===== src/rtl/a2d_pkg.sv =====
`default_nettype none
// +--------------------------------------------------------------------------+
// | a2d_pkg                                                                  |
// | Shared types, slot indices and command-word builder for a2d_sequencer.   |
// | Rev 1.0 - initial release                                                |
// +--------------------------------------------------------------------------+
package a2d_pkg;

  localparam int NUM_SLOTS = 4;

  typedef enum logic [1:0] {
    IDLE = 2'd0,
    CMD  = 2'd1,
    DEAD = 2'd2,
    READ = 2'd3
  } state_t;

  typedef logic [1:0] slot_t;

  localparam slot_t SLOT_LFT   = 2'd0;
  localparam slot_t SLOT_RGHT  = 2'd1;
  localparam slot_t SLOT_STEER = 2'd2;
  localparam slot_t SLOT_BATT  = 2'd3;

  // The converter only looks at the channel field; everything else is zero.
  function automatic logic [15:0] build_cmd(input logic [2:0] ch);
    return {2'b00, ch, 11'h000};
  endfunction

endpackage
`default_nettype wire


===== src/rtl/a2d_dead_timer.sv =====
`default_nettype none
// +--------------------------------------------------------------------------+
// | a2d_dead_timer                                                           |
// | Loadable down-counter spacing the two SPI transactions of a conversion.  |
// | Rev 1.0 - initial release                                                |
// +--------------------------------------------------------------------------+
module a2d_dead_timer #(
  parameter int WIDTH = 4
) (
  input  logic             clk,
  input  logic             rst_n,
  input  logic             load,
  input  logic             en,
  input  logic [WIDTH-1:0] load_val,
  output logic             zero
);

  logic [WIDTH-1:0] r_cnt;

  always_ff @(posedge clk or negedge rst_n) begin
    if (!rst_n) begin
      r_cnt <= '0;
    end else if (load) begin
      r_cnt <= load_val;
    end else if (en && (r_cnt != '0)) begin
      r_cnt <= r_cnt - 1'b1;
    end
  end

  assign zero = (r_cnt == '0);

endmodule
`default_nettype wire


===== src/rtl/a2d_sequencer.sv =====
`default_nettype none
// +--------------------------------------------------------------------------+
// | a2d_sequencer                                                            |
// | Round-robin A2D conversion sequencer driving the shared SPI master.      |
// | Optional battery-low flag enabled by defining BATT_LOW_EN.               |
// | Rev 1.0 - initial release                                                |
// +--------------------------------------------------------------------------+
module a2d_sequencer
  import a2d_pkg::*;
#(
  parameter logic [2:0]  LFT_CH      = 3'd0,
  parameter logic [2:0]  RGHT_CH     = 3'd4,
  parameter logic [2:0]  STEER_CH    = 3'd5,
  parameter logic [2:0]  BATT_CH     = 3'd6,
  parameter int          DEAD_CYC    = 2,
  parameter logic [11:0] BATT_THRESH = 12'h800
) (
  input  logic        clk,
  input  logic        rst_n,
  input  logic        nxt,
  input  logic        spi_done,
  input  logic [15:0] spi_rd_data,
  output logic        spi_wrt,
  output logic [15:0] spi_cmd,
  output logic [11:0] lft_ld,
  output logic [11:0] rght_ld,
  output logic [11:0] steer_pot,
  output logic [11:0] batt,
  output logic        cnv_vld,
  output logic        busy,
  output logic        batt_low
);

  // DEAD lasts DEAD_CYC clocks; the zero-count cycle is the last of them.
  localparam logic [3:0] c_dead_load = 4'(DEAD_CYC - 1);

  state_t      r_state;
  state_t      w_state_nxt;
  slot_t       r_ptr;
  logic        r_spi_wrt;
  logic        r_cnv_vld;
  logic        r_busy;
  logic [15:0] r_spi_cmd;
  logic [11:0] r_res [NUM_SLOTS];

  logic        w_wrt_nxt;
  logic        w_vld_nxt;
  logic        w_busy_nxt;
  logic        w_cmd_ld;
  logic        w_capture;
  logic        w_tmr_load;
  logic        w_tmr_en;
  logic        w_tmr_zero;
  logic [2:0]  w_ch;
  logic        w_unused_hi;

  assign w_unused_hi = ^spi_rd_data[15:12];

  always_comb begin
    w_ch = LFT_CH;
    case (r_ptr)
      SLOT_LFT:   w_ch = LFT_CH;
      SLOT_RGHT:  w_ch = RGHT_CH;
      SLOT_STEER: w_ch = STEER_CH;
      SLOT_BATT:  w_ch = BATT_CH;
      default:    w_ch = LFT_CH;
    endcase
  end

  a2d_dead_timer #(
    .WIDTH    (4)
  ) u_dead_timer (
    .clk      (clk),
    .rst_n    (rst_n),
    .load     (w_tmr_load),
    .en       (w_tmr_en),
    .load_val (c_dead_load),
    .zero     (w_tmr_zero)
  );

  always_ff @(posedge clk or negedge rst_n) begin
    if (!rst_n) begin
      r_state <= IDLE;
    end else begin
      r_state <= w_state_nxt;
    end
  end

  always_comb begin
    w_state_nxt = r_state;
    w_wrt_nxt   = 1'b0;
    w_vld_nxt   = 1'b0;
    w_busy_nxt  = r_busy;
    w_cmd_ld    = 1'b0;
    w_capture   = 1'b0;
    w_tmr_load  = 1'b0;
    w_tmr_en    = 1'b0;
    case (r_state)
      IDLE: begin
        // A request coinciding with the completion pulse is dropped.
        if (nxt && !r_cnv_vld) begin
          w_wrt_nxt   = 1'b1;
          w_cmd_ld    = 1'b1;
          w_busy_nxt  = 1'b1;
          w_state_nxt = CMD;
        end
      end
      CMD: begin
        if (spi_done) begin
          w_tmr_load  = 1'b1;
          w_state_nxt = DEAD;
        end
      end
      DEAD: begin
        if (w_tmr_zero) begin
          w_wrt_nxt   = 1'b1;
          w_state_nxt = READ;
        end else begin
          w_tmr_en = 1'b1;
        end
      end
      READ: begin
        if (spi_done) begin
          w_capture   = 1'b1;
          w_vld_nxt   = 1'b1;
          w_busy_nxt  = 1'b0;
          w_state_nxt = IDLE;
        end
      end
      default: w_state_nxt = IDLE;
    endcase
  end

  always_ff @(posedge clk or negedge rst_n) begin
    if (!rst_n) begin
      r_spi_wrt <= 1'b0;
      r_cnv_vld <= 1'b0;
      r_busy    <= 1'b0;
      r_spi_cmd <= 16'h0000;
      r_ptr     <= SLOT_LFT;
      for (int i = 0; i < NUM_SLOTS; i++) begin
        r_res[i] <= 12'h000;
      end
    end else begin
      r_spi_wrt <= w_wrt_nxt;
      r_cnv_vld <= w_vld_nxt;
      r_busy    <= w_busy_nxt;
      if (w_cmd_ld) begin
        r_spi_cmd <= build_cmd(w_ch);
      end
      if (w_capture) begin
        r_res[r_ptr] <= spi_rd_data[11:0];
        r_ptr        <= r_ptr + 2'd1;
      end
    end
  end

`ifdef BATT_LOW_EN
  logic r_batt_low;

  always_ff @(posedge clk or negedge rst_n) begin
    if (!rst_n) begin
      r_batt_low <= 1'b0;
    end else if (w_capture && (r_ptr == SLOT_BATT)) begin
      r_batt_low <= (spi_rd_data[11:0] < BATT_THRESH);
    end
  end

  assign batt_low = r_batt_low;
`else
  logic w_unused_thresh;

  assign w_unused_thresh = ^BATT_THRESH;
  assign batt_low        = 1'b0;
`endif

  assign spi_wrt   = r_spi_wrt;
  assign spi_cmd   = r_spi_cmd;
  assign cnv_vld   = r_cnv_vld;
  assign busy      = r_busy;
  assign lft_ld    = r_res[SLOT_LFT];
  assign rght_ld   = r_res[SLOT_RGHT];
  assign steer_pot = r_res[SLOT_STEER];
  assign batt      = r_res[SLOT_BATT];

endmodule
`default_nettype wire


===== config.mk =====
export PLATFORM = asap7
export DESIGN_NAME = a2d_sequencer
export DESIGN_NICKNAME = d
export VERILOG_FILES = /design/src/rtl/a2d_pkg.sv /design/src/rtl/a2d_dead_timer.sv /design/src/rtl/a2d_sequencer.sv
export SDC_FILE = /design/constraint.sdc
export NUM_CORES = 1
export LEC_CHECK = 0
export BUFFER_PORTS_ARGS = -buffer_cell BUFx2_ASAP7_75t_R
export CORE_ASPECT_RATIO = 0.9
export CORE_MARGIN = 1
export CORE_UTILIZATION = 50
export CORNER = TC
export CTS_BUF_LIST = BUFx4_ASAP7_75t_R BUFx8_ASAP7_75t_R
export DETAILED_ROUTE_END_ITERATION = 8
export PLACE_DENSITY = 0.9
export SLEW_MARGIN = 10
export SYNTH_ARGS = -nofsm -noshare
export SYNTH_HDL_FRONTEND = slang
export SYNTH_SLANG_ARGS = --single-unit

===== constraint.sdc =====
# times in ps, capacitances in fF
create_clock -name clk -period 230 [get_ports clk]
set_input_delay 23 -clock clk [delete_from_list [all_inputs] [get_ports clk]]
set_output_delay 23 -clock clk [all_outputs]
set_load 1 [all_outputs]

===== asap7_excerpts/config.mk =====
# From asap7/config.mk (excerpt)
# A value set with ?= is a default, which the design's own settings replace.
export DONT_USE_CELLS          = *x1p*_ASAP7* *xp*_ASAP7*
export DONT_USE_CELLS          += SDF* ICG*
export IO_PLACER_H             ?= M4
export IO_PLACER_V             ?= M5
export PLACE_DENSITY ?= 0.60
export MIN_ROUTING_LAYER       ?= M2
export MIN_CLK_ROUTING_LAYER   ?= M4
export MAX_ROUTING_LAYER       ?= M7

===== asap7_excerpts/tech.lef =====
# From asap7/lef/asap7_tech_1x_201209.lef (excerpt)
LAYER M2
  TYPE ROUTING ;
  DIRECTION HORIZONTAL ;
  WIDTH 0.018 ;
  PITCH 0.045 0.036 ;
END M2
LAYER M3
  TYPE ROUTING ;
  DIRECTION VERTICAL ;
  PITCH 0.036 ;
  WIDTH 0.018 ;
END M3
LAYER M4
  TYPE ROUTING ;
  DIRECTION HORIZONTAL ;
  PITCH 0.048 ;
  WIDTH 0.024 ;
END M4
LAYER M5
  TYPE ROUTING ;
  DIRECTION VERTICAL ;
  PITCH 0.048 ;
  WIDTH 0.024 ;
END M5
LAYER M6
  TYPE ROUTING ;
  DIRECTION HORIZONTAL ;
  PITCH 0.064 ;
  WIDTH 0.032 ;
END M6
LAYER M7
  TYPE ROUTING ;
  DIRECTION VERTICAL ;
  PITCH 0.064 ;
  WIDTH 0.032 ;
  TYPE ROUTING ;
  DIRECTION VERTICAL ;
END M7
# From asap7/lef/asap7sc7p5t_28_R_1x_220121a.lef (excerpt)
SITE asap7sc7p5t
  CLASS CORE ;
  SIZE 0.054 BY 0.270 ;
END asap7sc7p5t

===== asap7_excerpts/setRC.tcl =====
# From asap7/setRC.tcl (excerpt)
# kohm/um and fF/um, for estimates until the routed wires are extracted.
set_layer_rc -layer M2 -resistance 4.62311E-02 -capacitance 1.84542E-01
set_layer_rc -layer M3 -resistance 3.63251E-02 -capacitance 1.53955E-01
set_layer_rc -layer M4 -resistance 2.03083E-02 -capacitance 1.89434E-01
set_layer_rc -layer M5 -resistance 1.93005E-02 -capacitance 1.71593E-01
set_layer_rc -layer M6 -resistance 1.18619E-02 -capacitance 1.76146E-01
set_layer_rc -layer M7 -resistance 1.25311E-02 -capacitance 1.47030E-01
set_wire_rc -signal -resistance 3.23151E-02 -capacitance 1.73323E-01
set_wire_rc -clock -resistance 5.13971E-02 -capacitance 1.44549E-01

===== asap7_excerpts/cells.lib =====
/* An excerpt, not the whole library; the values are those that the flow read. It holds, for a
   selection of cell families, the type with the most instances after synthesis of the first run. It
   also covers part of the worst setup path after synthesis of the first run. Delay tables are given
   for some arcs of that path, cut to the rows and columns near its slews and loads. Of an arc's
   conditions, only those that set its delay on the path are kept. The other tables are samples, cut
   to their first index points. All files have the units and conditions of the first. Everything
   else is left out. */
/* asap7/lib/NLDM/asap7sc7p5t_INVBUF_RVT_TT_nldm_220122.lib.gz */
library (asap7sc7p5t_INVBUF_RVT_TT_nldm_211120) {
  delay_model : table_lookup;
  capacitive_load_unit (1,ff);
  leakage_power_unit : "1pW";
  time_unit : "1ps";
  voltage_unit : "1V";
  input_threshold_pct_fall : 50;
  input_threshold_pct_rise : 50;
  nom_temperature : 25;
  nom_voltage : 0.7;
  output_threshold_pct_fall : 50;
  output_threshold_pct_rise : 50;
  slew_lower_threshold_pct_fall : 10;
  slew_lower_threshold_pct_rise : 10;
  slew_upper_threshold_pct_fall : 90;
  slew_upper_threshold_pct_rise : 90;
  operating_conditions (PVT_0P7V_25C) {
    process : 1;
    temperature : 25;
    voltage : 0.7;
  }
  lu_table_template (delay_template_7x7_x1) {
    variable_1 : input_net_transition;
    variable_2 : total_output_net_capacitance;
  }
  cell (BUFx12f_ASAP7_75t_R) {
    area : 0.26244;
    pin (Y) {
      direction : output;
      function : "A";
      max_capacitance : 368.64;
      timing () {
        related_pin : "A";
        timing_sense : positive_unate;
        timing_type : combinational;
        cell_fall (delay_template_7x7_x1) {
          index_1 ("10, 20");
          index_2 ("5.76, 11.52, 23.04");
          values ( \
            "18.1214, 20.4883, 24.4453", \
            "21.6225, 23.9807, 27.9103" \
          );
        }
      }
    }
    pin (A) {
      direction : input;
      capacitance : 2.34288;
    }
  }
  cell (BUFx2_ASAP7_75t_R) {
    area : 0.0729;
    leakage_power () {
      value : 136.426;
    }
    pin (Y) {
      direction : output;
      function : "A";
      max_capacitance : 92.16;
    }
    pin (A) {
      direction : input;
      capacitance : 0.534279;
    }
  }
  cell (INVx1_ASAP7_75t_R) {
    area : 0.04374;
    leakage_power () {
      value : 51.1588;
    }
    pin (Y) {
      direction : output;
      function : "!A";
      max_capacitance : 46.08;
    }
    pin (A) {
      direction : input;
      capacitance : 0.619928;
    }
  }
  cell (INVx2_ASAP7_75t_R) {
    area : 0.05832;
    pin (Y) {
      direction : output;
      function : "!A";
      max_capacitance : 92.16;
      timing () {
        related_pin : "A";
        timing_sense : negative_unate;
        timing_type : combinational;
        cell_fall (delay_template_7x7_x1) {
          index_1 ("40, 80");
          index_2 ("1.44, 2.88");
          values ( \
            "12.5998, 17.2747", \
            "16.4394, 22.9061" \
          );
        }
      }
    }
    pin (A) {
      direction : input;
      capacitance : 1.19281;
    }
  }
}
/* asap7/lib/NLDM/asap7sc7p5t_OA_RVT_TT_nldm_211120.lib.gz */
library (asap7sc7p5t_OA_RVT_TT_nldm_211120) {
  lu_table_template (delay_template_7x7_x1) {
    variable_1 : input_net_transition;
    variable_2 : total_output_net_capacitance;
  }
  power_lut_template (power_template_7x7_x1) {
    variable_1 : input_transition_time;
    variable_2 : total_output_net_capacitance;
  }
  cell (OA21x2_ASAP7_75t_R) {
    area : 0.10206;
    leakage_power () {
      value : 177.822;
    }
    pin (Y) {
      direction : output;
      function : "(A1 * B) + (A2 * B)";
      max_capacitance : 92.16;
      timing () {
        related_pin : "B";
        timing_sense : positive_unate;
        timing_type : combinational;
        when : "(A1 * !A2)";
        cell_rise (delay_template_7x7_x1) {
          index_1 ("10, 20, 40");
          index_2 ("1.44, 2.88");
          values ( \
            "22.9436, 26.6196", \
            "25.2324, 28.9025", \
            "29.2952, 33.0099" \
          );
        }
      }
      internal_power () {
        related_pin : "B";
        when : "(!A1 * A2)";
        rise_power (power_template_7x7_x1) {
          index_1 ("5, 10");
          index_2 ("1.44, 2.88, 5.76");
          values ( \
            "0.171632, 0.179926, 0.188341", \
            "0.167973, 0.176017, 0.184647" \
          );
        }
      }
    }
    pin (A1) {
      direction : input;
      capacitance : 0.554684;
    }
    pin (A2) {
      direction : input;
      capacitance : 0.584891;
    }
    pin (B) {
      direction : input;
      capacitance : 0.572654;
    }
  }
}
/* asap7/lib/NLDM/asap7sc7p5t_SEQ_RVT_TT_nldm_220123.lib */
library (asap7sc7p5t_SEQ_RVT_TT_nldm_220123) {
  lu_table_template (delay_template_7x7) {
    variable_1 : input_net_transition;
    variable_2 : total_output_net_capacitance;
  }
  power_lut_template (passive_power_template_7x1) {
    variable_1 : input_transition_time;
  }
  cell (DFFASRHQNx1_ASAP7_75t_R) {
    area : 0.37908;
    leakage_power () {
      value : 288.555;
    }
    pin (QN) {
      direction : output;
      function : "IQN";
      max_capacitance : 46.08;
      timing () {
        related_pin : "CLK";
        timing_sense : non_unate;
        timing_type : rising_edge;
        cell_rise (delay_template_7x7) {
          index_1 ("5, 10");
          index_2 ("1.44, 2.88, 5.76, 11.52");
          values ( \
            "56.4726, 65.0016, 79.1087, 103.387", \
            "58.1956, 66.7304, 80.8384, 105.117" \
          );
        }
      }
    }
    pin (CLK) {
      direction : input;
      capacitance : 0.462899;
      internal_power () {
        when : "(!D * !RESETN * !SETN * !QN)";
        rise_power (passive_power_template_7x1) {
          index_1 ("5, 10, 20");
          values ( \
            "0.267014, 0.264108, 0.259228" \
          );
        }
      }
    }
    pin (D) {
      direction : input;
      capacitance : 0.561679;
    }
    pin (RESETN) {
      direction : input;
      capacitance : 0.73979;
    }
    pin (SETN) {
      direction : input;
      capacitance : 1.07945;
    }
    ff (IQN,IQNN) {
      clear : "!SETN";
      clocked_on : "CLK";
      next_state : "!D";
      preset : "!RESETN";
    }
  }
}
/* asap7/lib/NLDM/asap7sc7p5t_SIMPLE_RVT_TT_nldm_211120.lib.gz */
library (asap7sc7p5t_SIMPLE_RVT_TT_nldm_211120) {
  lu_table_template (delay_template_7x7_x1) {
    variable_1 : input_net_transition;
    variable_2 : total_output_net_capacitance;
  }
  cell (NAND2x1_ASAP7_75t_R) {
    area : 0.08748;
    leakage_power () {
      value : 91.2355;
    }
    pin (Y) {
      direction : output;
      function : "(!A) + (!B)";
      max_capacitance : 46.08;
      timing () {
        related_pin : "B";
        timing_sense : negative_unate;
        timing_type : combinational;
        cell_rise (delay_template_7x7_x1) {
          index_1 ("5, 10, 20, 40");
          index_2 ("0.72, 1.44");
          values ( \
            "8.419, 11.4826", \
            "10.162, 13.1686", \
            "13.3084, 16.7799", \
            "17.7759, 22.5123" \
          );
        }
      }
    }
    pin (A) {
      direction : input;
      capacitance : 0.990183;
    }
    pin (B) {
      direction : input;
      capacitance : 0.990331;
    }
  }
  cell (OR5x1_ASAP7_75t_R) {
    area : 0.11664;
    pin (Y) {
      direction : output;
      function : "(A) + (B) + (C) + (D) + (E)";
      max_capacitance : 46.08;
      timing () {
        related_pin : "D";
        timing_sense : positive_unate;
        timing_type : combinational;
        cell_fall (delay_template_7x7_x1) {
          index_1 ("10, 20, 40");
          index_2 ("0.72, 1.44");
          values ( \
            "45.8259, 50.3696", \
            "47.8468, 52.3726", \
            "51.3961, 55.9351" \
          );
        }
      }
    }
    pin (A) {
      direction : input;
      capacitance : 0.516661;
    }
    pin (B) {
      direction : input;
      capacitance : 0.469667;
    }
    pin (C) {
      direction : input;
      capacitance : 0.468006;
    }
    pin (D) {
      direction : input;
      capacitance : 0.468636;
    }
    pin (E) {
      direction : input;
      capacitance : 0.505944;
    }
  }
}

==> Use of the excerpt's cells after synthesis of the first run <==
{ "synth_cells_by_type": {"columns": ["cell", "count", "total_area_um2"], "rows": [
  ["DFFASRHQNx1", 62, 23.503],
  ["INVx1", 61, 2.668],
  ["OA21x2", 49, 5.001],
  ["NAND2x1", 49, 4.287],
  ["BUFx2", 14, 1.021],
  ["OR5x1", 4, 0.467],
  ["BUFx12f", 3, 0.787],
  ["INVx2", 2, 0.117],
  ["other types (17)", 42, 4.520],
  ["all cells", 286, 42.369]
]} }

==> Worst setup path after synthesis of the first run, arc by arc <==
OpenSTA, ideal clock, no wires.
{ "synth_launch": {"path_kind": "register to register", "launch_clock_arrival_ps": 0.0} }
{ "synth_path_arcs": {"columns": ["cell", "arc", "edges", "in_slew_ps", "output_load_fF", "arc_delay_ps"], "rows": [
  ["DFFASRHQNx1", "CLK->QN", "rise->rise", 0.0, 4.33, 70.4],
  ["INVx2", "A->Y", "rise->fall", 51.3, 2.45, 17.3],
  ["OR5x1", "D->Y", "fall->fall", 19.3, 1.20, 50.7],
  ["BUFx6f", "A->Y", "fall->fall", 20.0, 6.93, 24.3],
  ["BUFx12f", "A->Y", "fall->fall", 12.7, 9.09, 20.4],
  ["NAND2x1", "B->Y", "fall->rise", 10.7, 0.57, 9.8],
  ["OA21x2", "B->Y", "rise->rise", 16.9, 0.56, 22.3]
]} }
{ "synth_path_end": {"arrival_time_ps": 215.2, "t_required_ps": 211.2, "slack_ps": -3.9} }

==> results.rst, run 1 <==
.. list-table::
   :header-rows: 1

   * - Metric
     - Value
   * - Outcome
     - complete, but fails checks
   * - Violations in the final reports
     - setup timing
   * - Min-Delay Path Class
     - primary input to asynchronous set/reset pin
   * - Maximum ir drop on the vdd rail
     - 7760 uV
   * - Layout Skew
     - 2.97 ps
   * - Time the worst path needs with I/O delays and setup
     - 230 ps
   * - Static Leakage
     - 36.4 nW
   * - Kind of start point of the critical path
     - register
   * - Final ANT Viol Nets
     - 0
   * - Sum Neg Setup Slack
     - -0.175 ps
   * - Number of vias per cell after detailed routing
     - 5.54
   * - Effective utilization at floorplan
     - 0.507
   * - Sequential Power Share
     - 0.424
   * - Wire length of the first global-routing pass
     - 1290 um
   * - Drt first-iter violations
     - 77
   * - Combinational share of power
     - 0.449
   * - GRT busiest layer
     - M3
   * - Number of rows in the core area
     - 32
   * - Core area
     - 83.5 sq um
   * - Mean Syn Cell Area
     - 0.148 sq um
   * - Final count of pins violating max slew
     - 0
   * - Wire length after detailed routing
     - 800 um
   * - Die area
     - 126 sq um
   * - M4 routed wirelength
     - 70 um
   * - Cell type with the largest total area after synthesis
     - DFFASRHQNx1
   * - Routed via count
     - 2835
   * - Critical-path maximum fanout
     - 24
   * - Dominant cell by count in the synthesized netlist
     - DFFASRHQNx1
   * - Number of distinct library cell variants in the gate-level netlist after synthesis
     - 25
   * - Top-level port count
     - 88
   * - Routability cong.
     - 0.563
   * - Min setup slack post-route
     - -0.117 ps
   * - Kind of capture point of the worst setup path
     - register
   * - Share of layout cells above drive strength 1
     - 0.388
   * - Switching share of power
     - 0.326
   * - Async set-reset flop share out of synthesis
     - 1.00
   * - Post-synthesis register bit count
     - 62
   * - Leading cell types by total area after synthesis
     - DFFASRHQNx1, OA21x2, NAND2x1, INVx1, BUFx2
   * - Final total power
     - 1.61 mW
   * - Gr ovfl total
     - 0
   * - Cell area after technology mapping
     - 42.4 sq um
   * - Number of DRC violations after detailed routing
     - 0
   * - WP data required
     - 272 ps
   * - Switching power total
     - 524 uW
   * - M2 track demand over resource
     - 0.159
   * - Maximum number of pins on one net before global-route repair
     - 63
   * - Total setup violations reported at the end of the flow
     - 3
   * - Diode insertion count for antenna repair
     - 0
   * - Via count of the first global-routing pass
     - 2808
   * - GRT M3 Usage
     - 0.171
   * - Tot GR Track Use
     - 0.0810
   * - Layout-stage area growth over the synthesis result
     - 27.4%
   * - Share of power burned in the clock network
     - 0.128
   * - DR WL M3
     - 409 um
   * - Clk sink count
     - 62
   * - Post-synth top area share
     - 0.555
   * - Drt pass-1 iters
     - 3
   * - Warnings from Yosys
     - 1
   * - Max-slew headroom at the worst pin
     - 0.642
   * - Routing usage on M4
     - 0.0272
   * - CTS H-tree depth
     - 3
   * - Net total in the final layout
     - 465
   * - Period utilisation layout
     - 1.00
   * - Crit path kind
     - register to register
   * - Die span in x
     - 11.7 um
   * - Setup repair after global routing missed its margin
     - yes
   * - Commonest cells post-synth
     - DFFASRHQNx1, INVx1, NAND2x1, OA21x2, BUFx2
   * - PortBufs
     - 69
   * - Highest achievable clock rate
     - 4350 MHz
   * - Final hold vios
     - 0
   * - Half-perimeter wire length of the detailed placement result
     - 571 um
   * - CTS tree
     - built
   * - Post-Syn Instances
     - 286
   * - Register area share after synthesis
     - 0.555
   * - Clock slew at reported path FFs
     - 21 ps
   * - Commonest register cell after synthesis
     - DFFASRHQNx1
   * - CTS buffer count
     - 9
   * - Layout fillers
     - 475
   * - P per Cell Area
     - 29800 nW/um^2
   * - Chip height
     - 10.7 um
   * - M2 WL
     - 272 um
   * - Deepest clock path buffer count
     - 2
   * - Clock root buffer
     - BUFx4
   * - Worst-Skew Late Latency
     - 59 ps
   * - Max-cap violations
     - 0
   * - Slew @ Worst Pin
     - 114 ps
   * - Cell internal power dissipation
     - 1.09 mW
   * - Average routed wire per standard cell
     - 1.56 um
   * - Arrival time worst endpoint
     - 272 ps
[cell type report]
cell class,count,area [sq um],share of cell area
clock buffer,12,1.30,0.0240
clock inverter,2,0.117,0.00216
inverter,63,2.78,0.0516
multi-input combinational,131,12.8,0.238
sequential,62,23.5,0.436
tap,64,1.87,0.0346
tie,76,3.32,0.0616
timing repair buffer,102,8.22,0.152
[logic make-up after synthesis]
kind of cell | share of synthesized area
flip-flops | 0.555
other | 0.00206
AND/OR/NAND/NOR | 0.144
XOR/XNOR | 0.0114
AO/OA/AOI/OAI | 0.148
buffers and inverters | 0.140
[critical path, cell delays in order (launching register included)]
cell and delay, ps:
DFFASRHQNx1 73, INVx2 16, OR5x1 49, BUFx10 33, NAND2x1 15, OA21x2 23
[what timing repair did]
item / in CTS / in global routing
setup endpoints to repair: 37 / 37
pin swaps: 0 / 1
endpoints found under the hold margin: 111 / 0
hold buffers: 15 / 0
resized for setup: 0 / 2
setup buffers: 2 / 2
[cells in the final DEF (no fill, tap or decap), types with 2 or more instances in the layout]
| cell type | n |
|---|---|
| BUFx2 | 84 |
| XNOR2x2 | 2 |
| INVx2 | 4 |
| AND4x1 | 3 |
| OAI21x1 | 3 |
| DFFASRHQNx1 | 62 |
| OR3x1 | 3 |
| BUFx6f | 3 |
| NAND2x1 | 49 |
| BUFx3 | 12 |
| OR2x2 | 2 |
| TIELOx1 | 14 |
| OA21x2 | 49 |
| OR5x1 | 4 |
| BUFx4 | 11 |
| AND3x1 | 5 |
| INVx1 | 61 |
| AO21x1 | 4 |
| AOI21x1 | 2 |
| TIEHIx1 | 62 |
| BUFx10 | 3 |
| AND2x2 | 2 |
[state kept, by name (all words and copies together), names as in the netlist]
register and cells:
batt 12, lft_ld 12, rght_ld 12, steer_pot 12
u_dead_timer.r_cnt 4, spi_cmd 3, r_ptr 2, r_state 2
busy 1, cnv_vld 1, spi_wrt 1
[per-stage QoR]
stage	instance area (sq um)	setup slack, ps	utilization	cells	hold slack, ps
after floorplan	45.6	-2.26	-	360	1.84
after global placement	51.0	-0.456	0.611	479	49.0
after detailed placement	51.0	-3.37	0.611	479	49.5
after CTS	53.7	1.61	0.643	510	4.52
after global routing	54.0	-4.85	0.646	512	2.85
final	54.0	-0.117	0.646	512	3.29
[power by group through the flow]
stage	Combinational [mW]	Sequential (mW)	Clock [mW]
floorplan	0.491	0.679	0
global placement	0.688	0.689	0
detailed placement	0.703	0.692	0
CTS	0.721	0.683	0.207
global route	0.760	0.692	0.217
finish	0.722	0.682	0.206
[worst paths after layout]
check | startpoint | endpoint | slack (ps) | cells after the start
max in group asynchronous | rst_n | lft_ld[1]$_DFFE_PN0P_ | 176 | 4
worst min register to register | spi_cmd[13]$_DFFE_PN0P_ | spi_cmd[13]$_DFFE_PN0P_ | 58 | 1
min in group clk | spi_rd_data[11] | batt[11]$_DFFE_PN0P_ | 5 | 3
worst max register to register | r_ptr[0]$_DFFE_PN0P_ | lft_ld[3]$_DFFE_PN0P_ | -0.1 | 5
worst max-delay path | r_ptr[0]$_DFFE_PN0P_ | lft_ld[3]$_DFFE_PN0P_ | -0.1 | 5
worst min-delay path | rst_n | batt[5]$_DFFE_PN0P_ | 3 | 4
[routing by layer]
metal  up-vias  part of all wire
M3         156              0.51
M4          57             0.088
M5           0             0.058
M6           0                 0
M2        1525              0.34
M1        1097                 -
M7           -                 0
Note: power is estimated with default switching activity, not from simulation.
==> run 2, diff against run 1 <==
Settings changed: RECOVER_POWER from default to 25.
==> results.rst, run 2 (synthesis results as in run 1) <==
.. list-table::
   :header-rows: 1

   * - Metric
     - Value
   * - Slowest cell on crit path
     - DFFASRHQNx1 (unchanged)
   * - Share of power burned in the clock network
     - 0.128 (about the same)
   * - Layout Skew
     - 2.97 ps (unchanged)
   * - Effective utilization at floorplan
     - 0.507 (unchanged)
   * - Post-place setup slack
     - -3.37 ps (unchanged)
   * - Wire length of the first global-routing pass
     - 1290 um (unchanged)
   * - Cell internal power dissipation
     - 1.09 mW (about the same)
   * - Die area
     - 126 sq um (unchanged)
   * - CTS H-tree depth
     - 3 (unchanged)
   * - Kind of start point of the critical path
     - register (unchanged)
   * - Highest achievable clock rate
     - 4350 MHz (unchanged)
   * - Delay of the slowest cell on the worst path
     - 73 ps (about the same)
   * - Drt pass-1 iters
     - 3 (unchanged)
   * - Gr ovfl total
     - 0 (unchanged)
   * - Die span in x
     - 11.7 um (unchanged)
   * - Sum Neg Setup Slack
     - -0.175 ps (unchanged)
   * - Total instance count after detailed placement
     - 479 (unchanged)
   * - Most frequent cells in the layout
     - BUFx2, DFFASRHQNx1, TIEHIx1 (unchanged)
   * - Slew @ Worst Pin
     - 289 ps (was 114 ps)
   * - Maximum number of pins on one net before global-route repair
     - 63 (unchanged)
   * - Kind of capture point of the worst setup path
     - register (unchanged)
   * - Share of layout cells above drive strength 1
     - 0.388 (unchanged)
   * - CTS tree
     - built (unchanged)
   * - Switching power total
     - 524 uW (about the same)
   * - Via count of the first global-routing pass
     - 2808 (unchanged)
   * - WP data required
     - 272 ps (about the same)
   * - Max-cap violations
     - 0 (unchanged)
   * - Clk sink count
     - 62 (unchanged)
   * - Worst-Skew Late Latency
     - 59 ps (about the same)
   * - Wire length after detailed routing
     - 800 um (unchanged)
   * - Final ANT Viol Nets
     - 0 (unchanged)
   * - Min setup slack post-route
     - -0.117 ps (unchanged)
   * - Combinational share of power
     - 0.448 (was 0.449)
   * - CTS buffer count
     - 9 (unchanged)
   * - PortBufs
     - 69 (unchanged)
   * - Core area
     - 83.5 sq um (unchanged)
   * - Outcome
     - complete, but fails checks (unchanged)
   * - Utilization after layout
     - 0.645 (was 0.646)
   * - P per Cell Area
     - 29900 nW/um^2 (was 29800 nW/um^2)
   * - Clock slew at reported path FFs
     - 21 ps (about the same)
   * - Routed via count
     - 2836 (was 2835)
   * - Deepest clock path buffer count
     - 2 (unchanged)
   * - Number of DRC violations after detailed routing
     - 0 (unchanged)
   * - Layout fillers
     - 475 (unchanged)
   * - Drt first-iter violations
     - 77 (unchanged)
   * - Switching share of power
     - 0.326 (about the same)
   * - Layout-stage area growth over the synthesis result
     - 27.0% (was 27.4%)
   * - Arrival time worst endpoint
     - 272 ps (about the same)
   * - Final hold vios
     - 0 (unchanged)
   * - Crit path kind
     - register to register (unchanged)
   * - Diode insertion count for antenna repair
     - 0 (unchanged)
   * - Net total in the final layout
     - 465 (unchanged)
   * - Min-Delay Path Class
     - primary input to register (was primary input to asynchronous set/reset pin)
   * - Setup repair after global routing missed its margin
     - yes (unchanged)
   * - Routability cong.
     - 0.563 (unchanged)
   * - Time the worst path needs with I/O delays and setup
     - 230 ps (unchanged)
   * - Number of vias per cell after detailed routing
     - 5.54 (about the same)
   * - Number of rows in the core area
     - 32 (unchanged)
   * - Clock root buffer
     - BUFx4 (unchanged)
   * - Critical-path maximum fanout
     - 24 (unchanged)
   * - Sequential Power Share
     - 0.424 (about the same)
   * - Final std cells w/o fill
     - 512 (unchanged)
   * - Max-slew headroom at the worst pin
     - 0.0954 (was 0.642)
   * - Chip height
     - 10.7 um (unchanged)
   * - Critical Path, Cell by Cell
     - INVx2 > OR5x1 > BUFx10 > NAND2x1 > OA21x2 (unchanged)
   * - Maximum ir drop on the vdd rail
     - 7770 uV (was 7760 uV)
   * - Leading cell type in the layout, fill and taps excluded
     - BUFx2 (unchanged)
   * - Tot GR Track Use
     - 0.0810 (unchanged)
   * - Violations in the final reports
     - setup timing (unchanged)
   * - Period utilisation layout
     - 1.00 (unchanged)
   * - Total setup violations reported at the end of the flow
     - 3 (unchanged)
   * - Half-perimeter wire length of the detailed placement result
     - 571 um (unchanged)
   * - Average routed wire per standard cell
     - 1.56 um (unchanged)
   * - Final count of pins violating max slew
     - 0 (unchanged)
   * - Static Leakage
     - 36.2 nW (was 36.4 nW)
   * - Top-level port count
     - 88 (unchanged)
## run 2: timing repair
action	4_1_cts	5_1_grt
hold buffers	15	0
setup endpoints to repair	37	37
pin swaps	0	1
setup buffers	2	2
hold endpoints to repair	111	0
gates resized for setup	0	2
## run 2: layout make-up
| type | count | area, sq um | share of cell area |
|---|---|---|---|
| Inverter | 63 | 2.78 | 0.0517 |
| Multi-Input combinational cell | 131 | 12.8 | 0.239 |
| Tie cell | 76 | 3.32 | 0.0618 |
| Clock inverter | 2 | 0.117 | 0.00217 |
| Sequential cell | 62 | 23.5 | 0.437 |
| Tap cell | 64 | 1.87 | 0.0347 |
| Clock buffer | 12 | 1.30 | 0.0241 |
| Timing Repair Buffer | 102 | 8.09 | 0.150 |
## run 2: routing by layer
| metal | global-route usage | wire length (um) |
|---|---|---|
| M2 | 0.159 | 272 |
| M7 | 0 | 0 |
| M4 | 0.0272 | 70 |
| M3 | 0.171 | 409 |
| M6 | 0 | 0 |
| M5 | 0.0395 | 46 |
## run 2: through the flow
stage | hold WS (ps) | total power [mW] | instance area, sq um
after detailed placement | 49.5 | 1.40 | 51.0
after global routing | 2.85 | 1.67 | 53.8
after CTS | 4.52 | 1.61 | 53.7
after global placement | 49.0 | 1.38 | 51.0
after floorplan | 1.84 | 1.17 | 45.6
final | 5.16 | 1.61 | 53.8
## run 2: final timing paths
path	startpoint	to	slack (ps)	cells after the start
max in group asynchronous	rst_n	lft_ld[1]$_DFFE_PN0P_	104	4
setup / recovery	r_ptr[0]$_DFFE_PN0P_	lft_ld[3]$_DFFE_PN0P_	-0.1	5
min in group asynchronous	rst_n	batt[5]$_DFFE_PN0P_	53	4
hold reg to reg	spi_cmd[13]$_DFFE_PN0P_	spi_cmd[13]$_DFFE_PN0P_	58	1
hold / removal	spi_rd_data[11]	batt[11]$_DFFE_PN0P_	5	3
setup reg to reg	r_ptr[0]$_DFFE_PN0P_	lft_ld[3]$_DFFE_PN0P_	-0.1	5
## run 2: power groups by stage
stage	Combinational (mW)	Sequential, mW	Clock [mW]
after floorplan	0.491	0.679	0
after global placement	0.688	0.689	0
after detailed placement	0.703	0.692	0
after CTS	0.721	0.683	0.207
after global routing	0.760	0.692	0.217
final	0.722	0.683	0.206
## run 2: worst max-delay path: cells and delay by family, from the launching register on
| kind | cells | cell delay, ps |
|---|---|---|
| compound gates | 1 | 23 |
| buf+inv | 2 | 49 |
| flops | 1 | 73 |
| simple gates | 2 | 64 |
==> run 3, diff against run 2 <==
Settings changed: CELL_PAD_IN_SITES_DETAIL_PLACEMENT from default to 0, CELL_PAD_IN_SITES_GLOBAL_PLACEMENT from default to 1, CORE_UTILIZATION 50 to 39, PLACE_DENSITY 0.9 to 0.89.
==> results.rst, run 3 (synthesis results as in run 1) <==
.. list-table::
   :header-rows: 1

   * - Metric
     - Value
   * - Layout-stage area growth over the synthesis result
     - 29.4% (was 27.0%)
   * - Wire length after detailed routing
     - 840 um (was 800 um)
   * - Period utilisation layout
     - 1.03 (was 1.00)
   * - Critical-path maximum fanout
     - 7 (was 24)
   * - Clock root buffer
     - BUFx4 (unchanged)
   * - Clk sink count
     - 62 (unchanged)
   * - Delay of the slowest cell on the worst path
     - 73 ps (about the same)
   * - Half-perimeter wire length of the detailed placement result
     - 570 um (was 571 um)
   * - Top layer in use
     - M5 (unchanged)
   * - Deepest clock path buffer count
     - 2 (unchanged)
   * - P per Cell Area
     - 29800 nW/um^2 (was 29900 nW/um^2)
   * - Time the worst path needs with I/O delays and setup
     - 236 ps (was 230 ps)
   * - M2 WL
     - 307 um (was 272 um)
   * - Highest achievable clock rate
     - 4230 MHz (was 4350 MHz)
   * - Via count of the first global-routing pass
     - 2905 (was 2808)
   * - Reg-to-reg setup timing slack
     - -6 ps (was -0.1 ps)
   * - Wire length of the first global-routing pass
     - 1370 um (was 1290 um)
   * - Total setup violations reported at the end of the flow
     - 20 (was 3)
   * - Final total power
     - 1.63 mW (was 1.61 mW)
   * - Violations in the final reports
     - setup timing (unchanged)
   * - Drt first-iter violations
     - 92 (was 77)
   * - Slew @ Worst Pin
     - 274 ps (was 289 ps)
   * - Effective utilization at floorplan
     - 0.400 (was 0.507)
   * - Static Leakage
     - 37.6 nW (was 36.2 nW)
   * - Slowest cell on crit path
     - DFFASRHQNx1 (unchanged)
   * - Min setup slack post-route
     - -6.21 ps (was -0.117 ps)
   * - Number of vias per cell after detailed routing
     - 5.56 (was 5.54)
   * - Number of rows in the core area
     - 36 (was 32)
   * - Setup repair after global routing missed its margin
     - yes (unchanged)
   * - Final ANT Viol Nets
     - 0 (unchanged)
   * - Chip height
     - 11.9 um (was 10.7 um)
   * - Layout Skew
     - 4.03 ps (was 2.97 ps)
   * - Utilization after layout
     - 0.517 (was 0.645)
   * - Crit path kind
     - register to register (unchanged)
   * - Outcome
     - complete, but fails checks (unchanged)
   * - Worst-Skew Late Latency
     - 62 ps (was 59 ps)
   * - Diode insertion count for antenna repair
     - 0 (unchanged)
   * - Maximum number of pins on one net before global-route repair
     - 63 (unchanged)
   * - Most frequent cells in the layout
     - BUFx2, DFFASRHQNx1, TIEHIx1 (unchanged)
   * - Kind of capture point of the worst setup path
     - register (unchanged)
   * - Final hold vios
     - 0 (unchanged)
   * - Gr ovfl total
     - 0 (unchanged)
   * - Max-slew headroom at the worst pin
     - 0.145 (was 0.0954)
   * - Kind of start point of the critical path
     - register (unchanged)
   * - Drt pass-1 iters
     - 2 (was 3)
   * - PortBufs
     - 69 (unchanged)
   * - Critical Path, Cell by Cell
     - INVx2 > OR5x1 > BUFx6f > NAND2x1 > OA21x2 (was INVx2 > OR5x1 > BUFx10 > NAND2x1 > OA21x2)
   * - WP data required
     - 276 ps (was 272 ps)
   * - Clock slew at reported path FFs
     - 24 ps (was 21 ps)
   * - Routed via count
     - 2923 (was 2836)
   * - CTS H-tree depth
     - 3 (unchanged)
   * - Net total in the final layout
     - 469 (was 465)
   * - Tot GR Track Use
     - 0.0701 (was 0.0810)
   * - Leading cell type in the layout, fill and taps excluded
     - BUFx2 (unchanged)
   * - Core area
     - 106 sq um (was 83.5 sq um)
   * - Routability cong.
     - 0.517 (was 0.563)
   * - Die area
     - 154 sq um (was 126 sq um)
   * - DR WL M3
     - 414 um (was 409 um)
   * - Number of DRC violations after detailed routing
     - 0 (unchanged)
   * - Arrival time worst endpoint
     - 282 ps (was 272 ps)
   * - Max-cap violations
     - 0 (unchanged)
   * - Average routed wire per standard cell
     - 1.60 um (was 1.56 um)
   * - CTS buffer count
     - 9 (unchanged)
   * - M4 routed wirelength
     - 72 um (was 70 um)
   * - Min-Delay Path Class
     - primary input to register (unchanged)
   * - Maximum ir drop on the vdd rail
     - 8500 uV (was 7770 uV)
   * - Final count of pins violating max slew
     - 0 (unchanged)
   * - Share of layout cells above drive strength 1
     - 0.399 (was 0.388)
   * - CTS tree
     - built (unchanged)
   * - Die span in x
     - 13.0 um (was 11.7 um)
   * - Top-level port count
     - 88 (unchanged)
## run 3: cell types whose count changed in the layout (fill, tap and decap cells not counted), moves of 2 or more
cell / before / now
INVx4: 0 / 3
BUFx2: 85 / 87
INVx2: 4 / 2
INVx3: 0 / 2
## run 3: path summary, 6_finish.rpt
path	endpoint	cells after the start	start
worst max register to register	lft_ld[7]$_DFFE_PN0P_	5	r_ptr[0]$_DFFE_PN0P_
worst max-delay path	lft_ld[7]$_DFFE_PN0P_	5	r_ptr[0]$_DFFE_PN0P_
worst min register to register	spi_cmd[13]$_DFFE_PN0P_	1	spi_cmd[13]$_DFFE_PN0P_
worst min-delay path	batt[10]$_DFFE_PN0P_	3	spi_rd_data[10]
min in group asynchronous	lft_ld[5]$_DFFE_PN0P_	4	rst_n
max in group asynchronous	steer_pot[1]$_DFFE_PN0P_	4	rst_n
## run 3: timing repair
| item | in CTS | in global routing |
|---|---|---|
| resized for setup | 1 | 6 |
| cloned | 1 | 2 |
| hold buffers | 15 | 1 |
| hold endpoints to repair | 111 | 2 |
| pin swaps | 1 | 0 |
| setup endpoints to repair | 25 | 38 |
| setup buffers | 3 | 1 |
## run 3: metrics by stage
stage | area (sq um) | hold WS (ps) | setup TNS, ps | std cells | setup WS, ps
after floorplan | 45.6 | 1.84 | -40.6 | 360 | -2.26
after detailed placement | 51.2 | 54.0 | 0 | 487 | 0.907
after CTS | 54.3 | 0.903 | -27.8 | 522 | -4.24
after global routing | 54.8 | 0.000937 | -288 | 526 | -13.6
final | 54.8 | 1.68 | -58.2 | 526 | -6.21
after global placement | 51.2 | 53.2 | 0 | 487 | 3.26
## run 3: routing by layer
metal  vias up  track usage
M1        1107            -
M3         165        0.144
M4          56       0.0285
M5           0       0.0314
M7           -            0
M2        1595        0.141
M6           0            0
## run 3: layout make-up
type | count | area (sq um)
sequential | 62 | 23.5
tie | 76 | 3.32
tap | 72 | 2.10
fill | 597 | 51.2
multi-input combinational | 131 | 12.9
clock inverter | 5 | 0.408
clock buffer | 11 | 1.20
inverter | 63 | 2.78
timing repair buffer | 106 | 8.60
## run 3: worst max-delay path, delay by kind of cell, from the launching register on
kind | cells | cell delay [ps]
flip-flops | 1 | 73
buffers and inverters | 2 | 46
AO/OA/AOI/OAI | 1 | 23
AND/OR/NAND/NOR | 2 | 74
## run 3: power breakdown
part           total, mW  internal [mW]  leakage [nW]  switching (mW)
sequential         0.681          0.563          11.6           0.118
combinational      0.725          0.427          24.1           0.297
clock              0.225          0.102          1.89           0.124
total               1.63           1.09          37.6           0.540
